[src/rtl/dct_transpose_buffer.sv]
// 8x8 transpose buffer between the row and column 1-D DCT passes: row-major fill, column-major drain.
// Optional output rounding/scaling is enabled by defining DCT_TP_SCALE_EN.
module dct_transpose_buffer #(
    parameter int BITS  = 25,
    parameter int SHIFT = 2
) (
    input  logic            clk,
    input  logic            rst,
    input  logic [BITS-1:0] din,
    input  logic            din_sync,
    output logic [BITS-1:0] dout,
    output logic            dout_valid,
    output logic            dout_sync,
    output logic            blk_start,
    output logic            sync_err
);

`ifdef DCT_TP_SCALE_EN
    localparam bit SCALE_EN = 1'b1;
`else
    localparam bit SCALE_EN = 1'b0;
`endif
    localparam logic [BITS-1:0] RND = BITS'(1) << (SHIFT - 1);

    typedef enum logic { W_IDLE, W_FILL }  w_state_t;
    typedef enum logic { R_IDLE, R_DRAIN } r_state_t;

    logic [BITS-1:0] mem [0:127];

    w_state_t   w_state, w_state_next;
    logic       wr_bank, wr_bank_next;
    logic [2:0] row, row_next, col, col_next;
    logic [2:0] wr_row, wr_col;
    logic       wr_en, launch, err_next;

    r_state_t   r_state, r_state_next;
    logic       rd_bank, rd_bank_next;
    logic [5:0] k, k_next;
    logic       rd_en;

    logic [BITS-1:0] rd_data;
    logic            rd_valid;
    logic [5:0]      rd_k;

    logic [BITS-1:0] sum, scaled, out_word;
    logic [BITS-2:0] mag_scaled;

    always_comb begin
        w_state_next = w_state;
        wr_bank_next = wr_bank;
        row_next     = row;
        col_next     = col;
        wr_row       = row;
        wr_col       = col;
        wr_en        = 1'b0;
        launch       = 1'b0;
        err_next     = 1'b0;
        case (w_state)
            W_IDLE: begin
                if (din_sync) begin
                    wr_en        = 1'b1;
                    wr_row       = '0;
                    wr_col       = '0;
                    row_next     = '0;
                    col_next     = 3'd1;
                    w_state_next = W_FILL;
                end
            end
            W_FILL: begin
                wr_en = 1'b1;
                if (din_sync && col != 3'd0) begin
                    // Misplaced sync: restart the current row at column 0.
                    err_next = 1'b1;
                    wr_col   = '0;
                    col_next = 3'd1;
                end else if (col == 3'd7) begin
                    col_next = '0;
                    if (row == 3'd7) begin
                        row_next     = '0;
                        wr_bank_next = ~wr_bank;
                        launch       = 1'b1;
                    end else begin
                        row_next = row + 3'd1;
                    end
                end else begin
                    col_next = col + 3'd1;
                end
            end
            default: w_state_next = W_IDLE;
        endcase
    end

    always_ff @(posedge clk) begin
        if (rst) begin
            w_state  <= W_IDLE;
            wr_bank  <= 1'b0;
            row      <= '0;
            col      <= '0;
            sync_err <= 1'b0;
        end else begin
            w_state  <= w_state_next;
            wr_bank  <= wr_bank_next;
            row      <= row_next;
            col      <= col_next;
            sync_err <= err_next;
        end
    end

    always_ff @(posedge clk) begin
        if (wr_en && !rst)
            mem[{wr_bank, wr_row, wr_col}] <= din;
    end

    // A launch overrides the end-of-block return to idle, giving gapless output.
    always_comb begin
        r_state_next = r_state;
        rd_bank_next = rd_bank;
        k_next       = k;
        rd_en        = 1'b0;
        if (r_state == R_DRAIN) begin
            rd_en  = 1'b1;
            k_next = k + 6'd1;
            if (k == 6'd63)
                r_state_next = R_IDLE;
        end
        if (launch) begin
            r_state_next = R_DRAIN;
            rd_bank_next = wr_bank;
            k_next       = '0;
        end
    end

    always_ff @(posedge clk) begin
        if (rst) begin
            r_state  <= R_IDLE;
            rd_bank  <= 1'b0;
            k        <= '0;
            rd_valid <= 1'b0;
            rd_k     <= '0;
        end else begin
            r_state  <= r_state_next;
            rd_bank  <= rd_bank_next;
            k        <= k_next;
            rd_valid <= rd_en;
            rd_k     <= k;
        end
    end

    always_ff @(posedge clk) begin
        if (rd_en)
            rd_data <= mem[{rd_bank, k[2:0], k[5:3]}];
    end

    always_comb begin
        sum        = {1'b0, rd_data[BITS-2:0]} + RND;
        mag_scaled = (BITS-1)'(sum >> SHIFT);
        scaled     = {rd_data[BITS-1] & (mag_scaled != '0), mag_scaled};
        out_word   = SCALE_EN ? scaled : rd_data;
    end

    always_ff @(posedge clk) begin
        if (rst) begin
            dout       <= '0;
            dout_valid <= 1'b0;
            dout_sync  <= 1'b0;
            blk_start  <= 1'b0;
        end else begin
            dout_valid <= rd_valid;
            dout_sync  <= rd_valid && (rd_k[2:0] == 3'd0);
            blk_start  <= rd_valid && (rd_k == 6'd0);
            if (rd_valid)
                dout <= out_word;
        end
    end

endmodule

[config.mk]
export PLATFORM = ihp-sg13g2
export DESIGN_NAME = dct_transpose_buffer
export DESIGN_NICKNAME = d
export VERILOG_FILES = /design/src/rtl/dct_transpose_buffer.sv
export SDC_FILE = /design/constraint.sdc
export NUM_CORES = 2
export LEC_CHECK = 0
export ABC_CLOCK_PERIOD_IN_PS = 3190
export BUFFER_PORTS_ARGS = -buffer_cell sg13g2_buf_4
export CAP_MARGIN = 5
export CORE_AREA = 20 20 863 866
export CTS_CLUSTER_DIAMETER = 80
export DETAILED_ROUTE_END_ITERATION = 6
export DIE_AREA = 0 0 883 886
export GPL_ROUTABILITY_DRIVEN = 1
export GPL_TIMING_DRIVEN = 0
export RECOVER_POWER = 50
export SYNTH_ARGS = -nofsm -noshare
export SYNTH_HDL_FRONTEND = slang
export SYNTH_SLANG_ARGS = --single-unit
export TNS_END_PERCENT = 100
[constraint.sdc]
create_clock -name clk -period 3.19 [get_ports clk]
set_input_delay 0.957 -clock clk [delete_from_list [all_inputs] [get_ports clk]]
set_output_delay 0.957 -clock clk [all_outputs]
set_load 0.05 [all_outputs]
[ihp-sg13g2_excerpts/config.mk]
# From ihp-sg13g2/config.mk (excerpt)
# A value set with ?= is a default, which the design's own settings replace.
export DONT_USE_CELLS += \
sg13g2_lgcp_1 \
sg13g2_sighold \
sg13g2_slgcp_1 \
sg13g2_dfrbp_2
export IO_PLACER_V ?= Metal2
export IO_PLACER_H ?= Metal3
export CORE_MARGIN ?= 17.5
export PLACE_DENSITY ?= 0.65
export MIN_ROUTING_LAYER    ?= Metal2
export MAX_ROUTING_LAYER    ?= Metal5
[ihp-sg13g2_excerpts/tech.lef]
# From ihp-sg13g2/lef/sg13g2_tech.lef (excerpt)
LAYER Metal2
  TYPE ROUTING ;
  DIRECTION VERTICAL ;
  PITCH 0.48 ;
  WIDTH 0.20 ;
END Metal2
LAYER Metal3
  TYPE ROUTING ;
  DIRECTION HORIZONTAL ;
  PITCH 0.42 ;
  WIDTH 0.20 ;
END Metal3
LAYER Metal4
  TYPE ROUTING ;
  DIRECTION VERTICAL ;
  PITCH 0.48 ;
  WIDTH 0.20 ;
END Metal4
LAYER Metal5
  TYPE ROUTING ;
  DIRECTION HORIZONTAL ;
  PITCH 0.42 ;
  WIDTH 0.20 ;
END Metal5
# From ihp-sg13g2/lef/sg13g2_stdcell.lef (excerpt)
SITE CoreSite
  CLASS CORE ;
  SIZE 0.48 BY 3.78 ;
END CoreSite
[ihp-sg13g2_excerpts/setRC.tcl]
# From ihp-sg13g2/setRC.tcl (excerpt)
# Resistance in kohm and capacitance in pF, per um of wire. Final timing uses extracted values instead.
set_layer_rc -layer Metal2 -resistance 2.53519E-03 -capacitance 1.69121E-04
set_layer_rc -layer Metal3 -resistance 1.54329E-03 -capacitance 1.82832E-04
set_layer_rc -layer Metal4 -resistance 6.31424E-04 -capacitance 1.66454E-04
set_layer_rc -layer Metal5 -resistance 6.84051E-04 -capacitance 8.57431E-05
set_wire_rc -signal -resistance 2.07259E-03 -capacitance 1.73072E-04
set_wire_rc -clock -resistance 2.48603E-03 -capacitance 1.44812E-04
[ihp-sg13g2_excerpts/cells.lib]
/* Excerpt of the cell library that the flow read, with its values unchanged. Cells: for some kinds
   of gate, the type with the most instances after synthesis. Some cells of the worst setup path
   after layout are included. Delay tables are given for some arcs of that path, cut to the rows and
   columns near its slews and loads. Of an arc's conditions, only those that set its delay on the
   path are kept. The other tables are samples, cut to their first index points. Other cells,
   attributes and tables are omitted. */
/* ihp-sg13g2/lib/sg13g2_stdcell_typ_1p20V_25C.lib */
library (sg13g2_stdcell_typ_1p20V_25C) {
  delay_model : table_lookup;
  capacitive_load_unit (1,pf);
  leakage_power_unit : "1pW";
  time_unit : "1ns";
  voltage_unit : "1V";
  nom_temperature : 25;
  nom_voltage : 1.2;
  operating_conditions (sg13g2_stdcell_typ_1p20V_25C) {
    process : 1;
    temperature : 25;
    voltage : 1.2;
  }
  power_lut_template (POWER_7x7ds1) {
    variable_1 : input_transition_time;
    variable_2 : total_output_net_capacitance;
  }
  lu_table_template (TIMING_DELAY_7x7ds1) {
    variable_1 : input_net_transition;
    variable_2 : total_output_net_capacitance;
  }
  power_lut_template (passive_POWER_7x1ds1) {
    variable_1 : input_transition_time;
  }
  cell (sg13g2_buf_1) {
    area : 7.2576;
    pin (X) {
      direction : "output";
      function : "A";
      max_capacitance : 0.3;
      timing () {
        related_pin : "A";
        timing_sense : positive_unate;
        timing_type : combinational;
        cell_fall (TIMING_DELAY_7x7ds1) {
          index_1 ("0.0966, 0.174, 0.3294");
          index_2 ("0.039, 0.0648, 0.108");
          values ( \
            "0.177085, 0.234525, 0.330515", \
            "0.198522, 0.256115, 0.352066", \
            "0.229552, 0.287209, 0.383192" \
          );
        }
      }
    }
    pin (A) {
      direction : "input";
      capacitance : 0.00226339;
      rise_capacitance : 0.00229273;
      fall_capacitance : 0.00223405;
    }
  }
  cell (sg13g2_buf_8) {
    area : 23.5872;
    cell_leakage_power : 692.69;
    pin (X) {
      direction : "output";
      function : "A";
      max_capacitance : 2.4;
      timing () {
        related_pin : "A";
        timing_sense : positive_unate;
        timing_type : combinational;
        cell_fall (TIMING_DELAY_7x7ds1) {
          index_1 ("0.0186, 0.0966, 0.174");
          index_2 ("0.001, 0.1872");
          values ( \
            "0.0630408, 0.128584", \
            "0.100198, 0.166951", \
            "0.124937, 0.193854" \
          );
        }
      }
    }
    pin (A) {
      direction : "input";
      capacitance : 0.00856578;
      rise_capacitance : 0.00870885;
      fall_capacitance : 0.00842272;
    }
  }
  cell (sg13g2_dfrbpq_1) {
    area : 48.9888;
    cell_leakage_power : 510.516;
    pin (Q) {
      direction : "output";
      function : "IQ";
      max_capacitance : 0.3;
    }
    pin (CLK) {
      direction : "input";
      capacitance : 0.00276968;
      rise_capacitance : 0.00296935;
      fall_capacitance : 0.00253673;
      internal_power () {
        rise_power (passive_POWER_7x1ds1) {
          index_1 ("0.0186, 0.0966, 0.174");
          values ( \
            "0.0110468, 0.0106605, 0.0106869" \
          );
        }
      }
    }
    pin (D) {
      direction : "input";
      capacitance : 0.00141962;
      rise_capacitance : 0.00140953;
      fall_capacitance : 0.00142972;
    }
    pin (RESET_B) {
      direction : "input";
      capacitance : 0.00508666;
      rise_capacitance : 0.00509659;
      fall_capacitance : 0.00507838;
    }
    ff (IQ,IQN) {
      clear : "RESET_B'";
      clocked_on : "CLK";
      next_state : "D";
    }
  }
  cell (sg13g2_mux2_1) {
    area : 18.144;
    cell_leakage_power : 246.339;
    pin (X) {
      direction : "output";
      function : "(!S*A0)+(S*A1)";
      max_capacitance : 0.3;
      timing () {
        related_pin : "S";
        timing_sense : negative_unate;
        timing_type : combinational;
        when : "(A0 * !A1)";
        cell_rise (TIMING_DELAY_7x7ds1) {
          index_1 ("0.174, 0.3294, 0.6408");
          index_2 ("0.001, 0.0234");
          values ( \
            "0.169573, 0.238893", \
            "0.198968, 0.268352", \
            "0.239616, 0.309238" \
          );
        }
      }
      internal_power () {
        related_pin : "S";
        rise_power (POWER_7x7ds1) {
          index_1 ("0.0186, 0.0966, 0.174");
          index_2 ("0.001, 0.0234, 0.039");
          values ( \
            "0.00907677, 0.00945737, 0.00948487", \
            "0.00898543, 0.00934673, 0.00940513", \
            "0.00895423, 0.00924473, 0.00930633" \
          );
        }
      }
    }
    pin (A0) {
      direction : "input";
      capacitance : 0.00278055;
      rise_capacitance : 0.00282301;
      fall_capacitance : 0.00273808;
    }
    pin (A1) {
      direction : "input";
      capacitance : 0.00288461;
      rise_capacitance : 0.0029269;
      fall_capacitance : 0.00284232;
    }
    pin (S) {
      direction : "input";
      capacitance : 0.00505031;
      rise_capacitance : 0.00509659;
      fall_capacitance : 0.00500403;
    }
  }
  cell (sg13g2_nand2_1) {
    area : 7.2576;
    pin (Y) {
      direction : "output";
      function : "!(A*B)";
      max_capacitance : 0.3;
      timing () {
        related_pin : "A";
        timing_sense : negative_unate;
        timing_type : combinational;
        cell_fall (TIMING_DELAY_7x7ds1) {
          index_1 ("0.3294, 0.6408, 1.263");
          index_2 ("0.001, 0.0234");
          values ( \
            "0.083334, 0.257155", \
            "0.108238, 0.339725", \
            "0.142924, 0.458353" \
          );
        }
      }
    }
    pin (A) {
      direction : "input";
      capacitance : 0.00288593;
      rise_capacitance : 0.00292764;
      fall_capacitance : 0.00284422;
    }
    pin (B) {
      direction : "input";
      capacitance : 0.00297812;
      rise_capacitance : 0.00309603;
      fall_capacitance : 0.0028602;
    }
  }
  cell (sg13g2_nor3_1) {
    area : 9.072;
    pin (Y) {
      direction : "output";
      function : "!(A+B+C)";
      max_capacitance : 0.3;
      timing () {
        related_pin : "B";
        timing_sense : negative_unate;
        timing_type : combinational;
        cell_rise (TIMING_DELAY_7x7ds1) {
          index_1 ("0.0186, 0.0966");
          index_2 ("0.0648, 0.108, 0.18");
          values ( \
            "0.632144, 1.00944, 1.63824", \
            "0.66196, 1.03993, 1.66866" \
          );
        }
      }
    }
    pin (A) {
      direction : "input";
      capacitance : 0.00301098;
      rise_capacitance : 0.00297013;
      fall_capacitance : 0.00305182;
    }
    pin (B) {
      direction : "input";
      capacitance : 0.00302226;
      rise_capacitance : 0.00301265;
      fall_capacitance : 0.00303188;
    }
    pin (C) {
      direction : "input";
      capacitance : 0.00289876;
      rise_capacitance : 0.00297618;
      fall_capacitance : 0.00282134;
    }
  }
}
# Use of the excerpt's cells after synthesis
# synth_cell_usage
lib_cell	n	total_area_um2
mux2_1	3645	66134.9
dfrbpq_1	3277	160536.3
buf_8	420	9906.6
buf_1	409	2968.4
nand2_1	202	1466.0
nor3_1	13	117.9
types not in the excerpt (32)	2513	42367.1
all cells	10479	283497.2

# Cell delays on the worst setup path of the routed design
# Loads are pin plus wire capacitance. Wire resistance can move a delay away from a plain table lookup.
# layout_launch
kind	input to register
input_arrival_ns	0.9570
# layout_arcs
lib_cell	arc	edge_in_out	wire_delay_in_ns	input_slew_ns	load_cap_pF	cell_delay_ns	out_arrival_ns
buf_8	A -> X	fall -> fall	0.0001	0.0002	0.0768	0.0772	1.0343
buf_16	A -> X	fall -> fall	0.0081	0.0462	0.0242	0.0803	1.1227
nor3_1	B -> Y	fall -> rise	0.0004	0.0214	0.0963	0.9062	2.0292
buf_4	A -> X	rise -> rise	0.0050	1.1998	0.0819	0.4247	2.4589
buf_1	A -> X	rise -> rise	0.0000	0.1324	0.1605	0.5325	2.9914
nand2_1	A -> Y	rise -> fall	0.0106	0.6503	0.0035	0.1347	3.1367
buf_1	A -> X	fall -> fall	0.0000	0.1144	0.0654	0.2392	3.3760
buf_1	A -> X	fall -> fall	0.0000	0.2059	0.0491	0.2268	3.6028
buf_1	A -> X	fall -> fall	0.0010	0.1575	0.1044	0.3345	3.9383
mux2_1	S -> X	fall -> rise	0.0089	0.3258	0.0044	0.2088	4.1560
# layout_capture
arrival_ns	4.1561
t_required_ns	3.6012
slack_ns	-0.5549

==> impl_metrics.prom <==
# TYPE chip_impl_metric gauge
chip_impl_metric{name="multi_input_comb_area",unit="um^2"} 104600
chip_impl_metric{name="hold_viol",unit=""} 0
chip_impl_metric{name="cts.sink_count",unit=""} 3277
chip_impl_metric{name="num_tap_cells",unit=""} 0
chip_impl_metric{name="routed-wl-metal3",unit="mm"} 528.4
chip_impl_metric{name="drv_fanout",unit=""} 19
chip_impl_metric{name="finalMaxSlewViolations",unit=""} 0
chip_impl_info{name="failed_checks",value="max-fanout violations, negative setup slack"} 1
chip_impl_info{name="cts_tree",value="built"} 1
chip_impl_metric{name="syn2layout_area_growth",unit="%"} 18.75
chip_impl_metric{name="antenna_found_initial",unit=""} 99
chip_impl_metric{name="synthDominantCellAreaShare",unit="%"} 56.63
chip_impl_metric{name="detailedRoute.firstIterationViolations",unit=""} 15975
chip_impl_info{name="synth_commonest_cells",value="mux2_1 (3645), dfrbpq_1 (3277), mux4_1 (571), buf_8 (420), buf_1 (409)"} 1
chip_impl_metric{name="internal_power",unit="mW"} 80.27
chip_impl_metric{name="clk-insertion-delay-late",unit="ns"} 0.54
chip_impl_metric{name="fmax",unit="GHz"} 0.2670
chip_impl_metric{name="grt_start_max_net_pins",unit=""} 17
chip_impl_metric{name="net_count_of_the_finished_layout",unit=""} 15296
chip_impl_metric{name="p_seq_share",unit="%"} 58.7
chip_impl_metric{name="dieArea",unit="um^2"} 782300
chip_impl_info{name="yosysTopAreaCell",value="dfrbpq_1"} 1
chip_impl_metric{name="grt_pass1_wl",unit="mm"} 1427
chip_impl_metric{name="metal4_length",unit="mm"} 149.1
chip_impl_info{name="min-delay-path-class",value="flop to flop"} 1
chip_impl_metric{name="syn-cell-area",unit="um^2"} 283500
chip_impl_info{name="worstHoldStart",value="dout[8]$_SDFFE_PP0P_"} 1
chip_impl_metric{name="setup_violations",unit=""} 1463
chip_impl_info{name="setup.worst_path.end_class",value="flop"} 1
chip_impl_info{name="critPathCapture",value="mem[117][17]$_DFFE_PP_"} 1
chip_impl_metric{name="gp_routability_congestion",unit=""} 0.6256
chip_impl_metric{name="slew_headroom",unit="%"} 52.15
chip_impl_metric{name="placedInstanceArea",unit="um^2"} 316000
chip_impl_metric{name="post_route_cells_drive_above_1_share",unit="%"} 8.606
chip_impl_metric{name="chipWidth",unit="um"} 883
chip_impl_metric{name="cts_htree_levels",unit=""} 6
chip_impl_metric{name="max-vdd-ir-drop",unit="mV"} 8.076
chip_impl_metric{name="detail_route.vias_per_cell",unit=""} 7.424
chip_impl_metric{name="detailed_route_wire_length_per_cell",unit="um"} 76.40
chip_impl_info{name="ys_dominant_reg_cell",value="dfrbpq_1"} 1
chip_impl_metric{name="std_cell_rows",unit=""} 223
chip_impl_metric{name="synthDistinctLibCells",unit=""} 38
chip_impl_info{name="critical_path_class",value="primary input to flop"} 1
chip_impl_metric{name="ys_warn_count",unit=""} 1
chip_impl_info{name="critPathLaunch",value="din_sync"} 1
chip_impl_metric{name="worst-slew-pin-transition",unit="ns"} 1.200
chip_impl_metric{name="syn_area_per_cell",unit="um^2"} 27.05
chip_impl_metric{name="cp_data_required_time",unit="ns"} 3.60
chip_impl_metric{name="routed-via-count",unit=""} 114243
chip_impl_metric{name="arrival",unit="ns"} 4.16
chip_impl_metric{name="totalPowerFinal",unit="mW"} 95.48
chip_impl_metric{name="layout.filler_cells",unit=""} 38393
chip_impl_metric{name="design.portCount",unit=""} 57
chip_impl_info{name="ys_top_cells_by_area",value="dfrbpq_1 (57%), mux2_1 (23%), mux4_1 (7.7%)"} 1
chip_impl_metric{name="period_needed",unit="ns"} 3.745
chip_impl_metric{name="floorplan.initialDensity",unit="%"} 39.92
chip_impl_metric{name="share_clk_of_total_power",unit="%"} 39.1
chip_impl_info{name="synth.most_common_cell",value="mux2_1"} 1
chip_impl_metric{name="cts_buffers",unit=""} 489
chip_impl_metric{name="cts.hold.buffers_added",unit=""} 0
chip_impl_metric{name="post-route-worst-setup-slack",unit="ns"} -0.5549
chip_impl_metric{name="floorplan.die.height",unit="um"} 886
chip_impl_metric{name="worst-path-max-fanout",unit=""} 8
chip_impl_metric{name="drv_cap",unit=""} 0
chip_impl_metric{name="core_area",unit="um^2"} 710100
chip_impl_metric{name="drt_wl_total",unit="mm"} 1176
chip_impl_info{name="timing.critical_path.from_type",value="primary input"} 1
chip_impl_metric{name="ctsLongestPathBuffers",unit=""} 4
chip_impl_metric{name="grt_use_total",unit="%"} 18.48
chip_impl_metric{name="r2r_setup_slack",unit="ns"} -0.54
chip_impl_info{name="status",value="finished with violations"} 1
chip_impl_metric{name="clk_pin_slew_worst_paths",unit="ns"} 0.02
chip_impl_metric{name="skew",unit="ns"} 0.02321
chip_impl_info{name="crit-reg2reg-capture",value="mem[117][17]$_DFFE_PP_"} 1
chip_impl_metric{name="sw_power",unit="mW"} 15.18
chip_impl_metric{name="drt.antenna.violating_nets",unit=""} 0
chip_impl_metric{name="wl_metal2",unit="mm"} 448.1
chip_impl_info{name="worstReg2RegStart",value="col[0]$_SDFFE_PP0P_"} 1
chip_impl_metric{name="register_area",unit="um^2"} 160500
chip_impl_info{name="rsz_0062_raised_after_global_routing",value="false"} 1
chip_impl_metric{name="dp_slack",unit="ns"} -2.540
chip_impl_metric{name="number_of_global_route_vias_before_repair",unit=""} 104911
chip_impl_metric{name="fin_area",unit="um^2"} 336700
chip_impl_metric{name="grt.overflow.total",unit=""} 0
chip_impl_metric{name="place.detailed.hpwl",unit="mm"} 952.6
chip_impl_metric{name="p_leak",unit="nW"} 25690
chip_impl_metric{name="reg2regPathDepth",unit=""} 11
chip_impl_metric{name="power_density",unit="nW/um^2"} 283.6
chip_impl_metric{name="synth-seq-cells",unit=""} 3277
chip_impl_metric{name="drt_pass1_iterations",unit=""} 5
chip_impl_metric{name="power.switching_fraction",unit="%"} 15.90
chip_impl_metric{name="final_min_period_over_clock_period",unit="%"} 117.4
chip_impl_metric{name="fin_worst_hold_slack",unit="ns"} 0.2984
chip_impl_metric{name="synth_sequential_area_ratio",unit="%"} 56.63
chip_impl_metric{name="drc",unit=""} 0
chip_impl_info{name="cts_root_buffer",value="buf_16"} 1
chip_impl_metric{name="placement.io_buffers",unit=""} 29
chip_impl_metric{name="number_of_cells_produced_by_synthesis",unit=""} 10479
chip_impl_metric{name="power_frac_comb",unit="%"} 2.2
repair_timing:
action / 4_1_cts / 5_1_grt
setup buffers: 3 / 0
gates resized for setup: 259 / 36
setup endpoints to repair: 31 / 22
pin swaps: 18 / 12
area by class of cell:
class	count	share of cell area (%)
buffer	1212	4.211
inverter	15	0.02533
tie	3277	7.064
clock buffer	527	7.062
multi-input combinational	5974	31.07
clock inverter	22	0.04635
antenna	62	0.1002
timing repair buffer	1022	2.734
sequential	3277	47.69
registers in the layout, summed over array words and instances, names as in the netlist, 3 cells and up:
name / cells
k: 6
mem: 3200
col: 3
dout: 25
rd_k: 6
row: 3
out_word: 25
worst min path at each step:
stage / cells past startpoint / end / slack (ns)
after floorplan: 2 / dout[15]$_SDFFE_PP0P_ / 0.28
after global placement: 2 / dout[4]$_SDFFE_PP0P_ / 0.30
after detailed placement: 2 / dout[4]$_SDFFE_PP0P_ / 0.30
after CTS: 2 / dout[4]$_SDFFE_PP0P_ / 0.31
after global routing: 2 / dout[4]$_SDFFE_PP0P_ / 0.32
final: 2 / dout[8]$_SDFFE_PP0P_ / 0.30
power by group through the flow:
stage	Combinational [mW]	Sequential, mW	Clock (mW)
after floorplan	1.05	56.5	0
after global placement	1.76	56.5	0
after detailed placement	1.94	56.5	0
after CTS	1.96	56.1	36.6
after global routing	2.19	56.1	38.1
final	2.09	56.1	37.3
per-layer routing:
layer	vias up	track usage, %	share of wire, %
Metal5	-	2.393	4.2
Metal4	1454	5.426	13
Metal3	8817	30.80	45
Metal2	56166	35.90	38
Metal1	47806	-	-
logic make-up (layout without fill, tap and decap cells):
logic type / Yosys count / count (layout) / synth area share, %
other: 1 / 3339 / 0.002560
buffers and inverters: 1227 / 2798 / 6.470
and+or+nand+nor: 998 / 998 / 3.007
AOI/OAI and AO/OA: 750 / 750 / 2.839
DFF: 3277 / 3277 / 56.63
muxes: 4216 / 4216 / 31.00
xor gates and xnor gates: 10 / 10 / 0.05120
layout by cell type, fill, tap and decap left out, types with 216 or more instances in the layout:
cell      synthesis  final
buf_8           420    306
mux2_1         3645   3639
buf_16           10    527
tiehi             1   3277
dfrbpq_1       3277   3277
buf_1           409   1504
mux4_1          571    571
o21ai_1         265    265
buf_4           284    233
nand2b_1        251    250
nor2_1          276    294
nand2_1         202    216
critical path, stage by stage:
cell and delay, ns:
buf_8 0.08, buf_16 0.08, nor3_1 0.91, buf_4 0.42
buf_1 0.53, nand2_1 0.13, buf_1 0.24, buf_1 0.23
buf_1 0.33, mux2_1 0.21
per-stage QoR:
step	std cells	TNS [ns]	utilization [%]
after global placement	13784	0	43.33
after global routing	15340	0	47.37
after CTS	15329	0	47.99
after floorplan	13755	0	-
after detailed placement	14786	-142.14	44.49
final	15388	-227.98	47.41
Power figures use the tool's default switching activity.
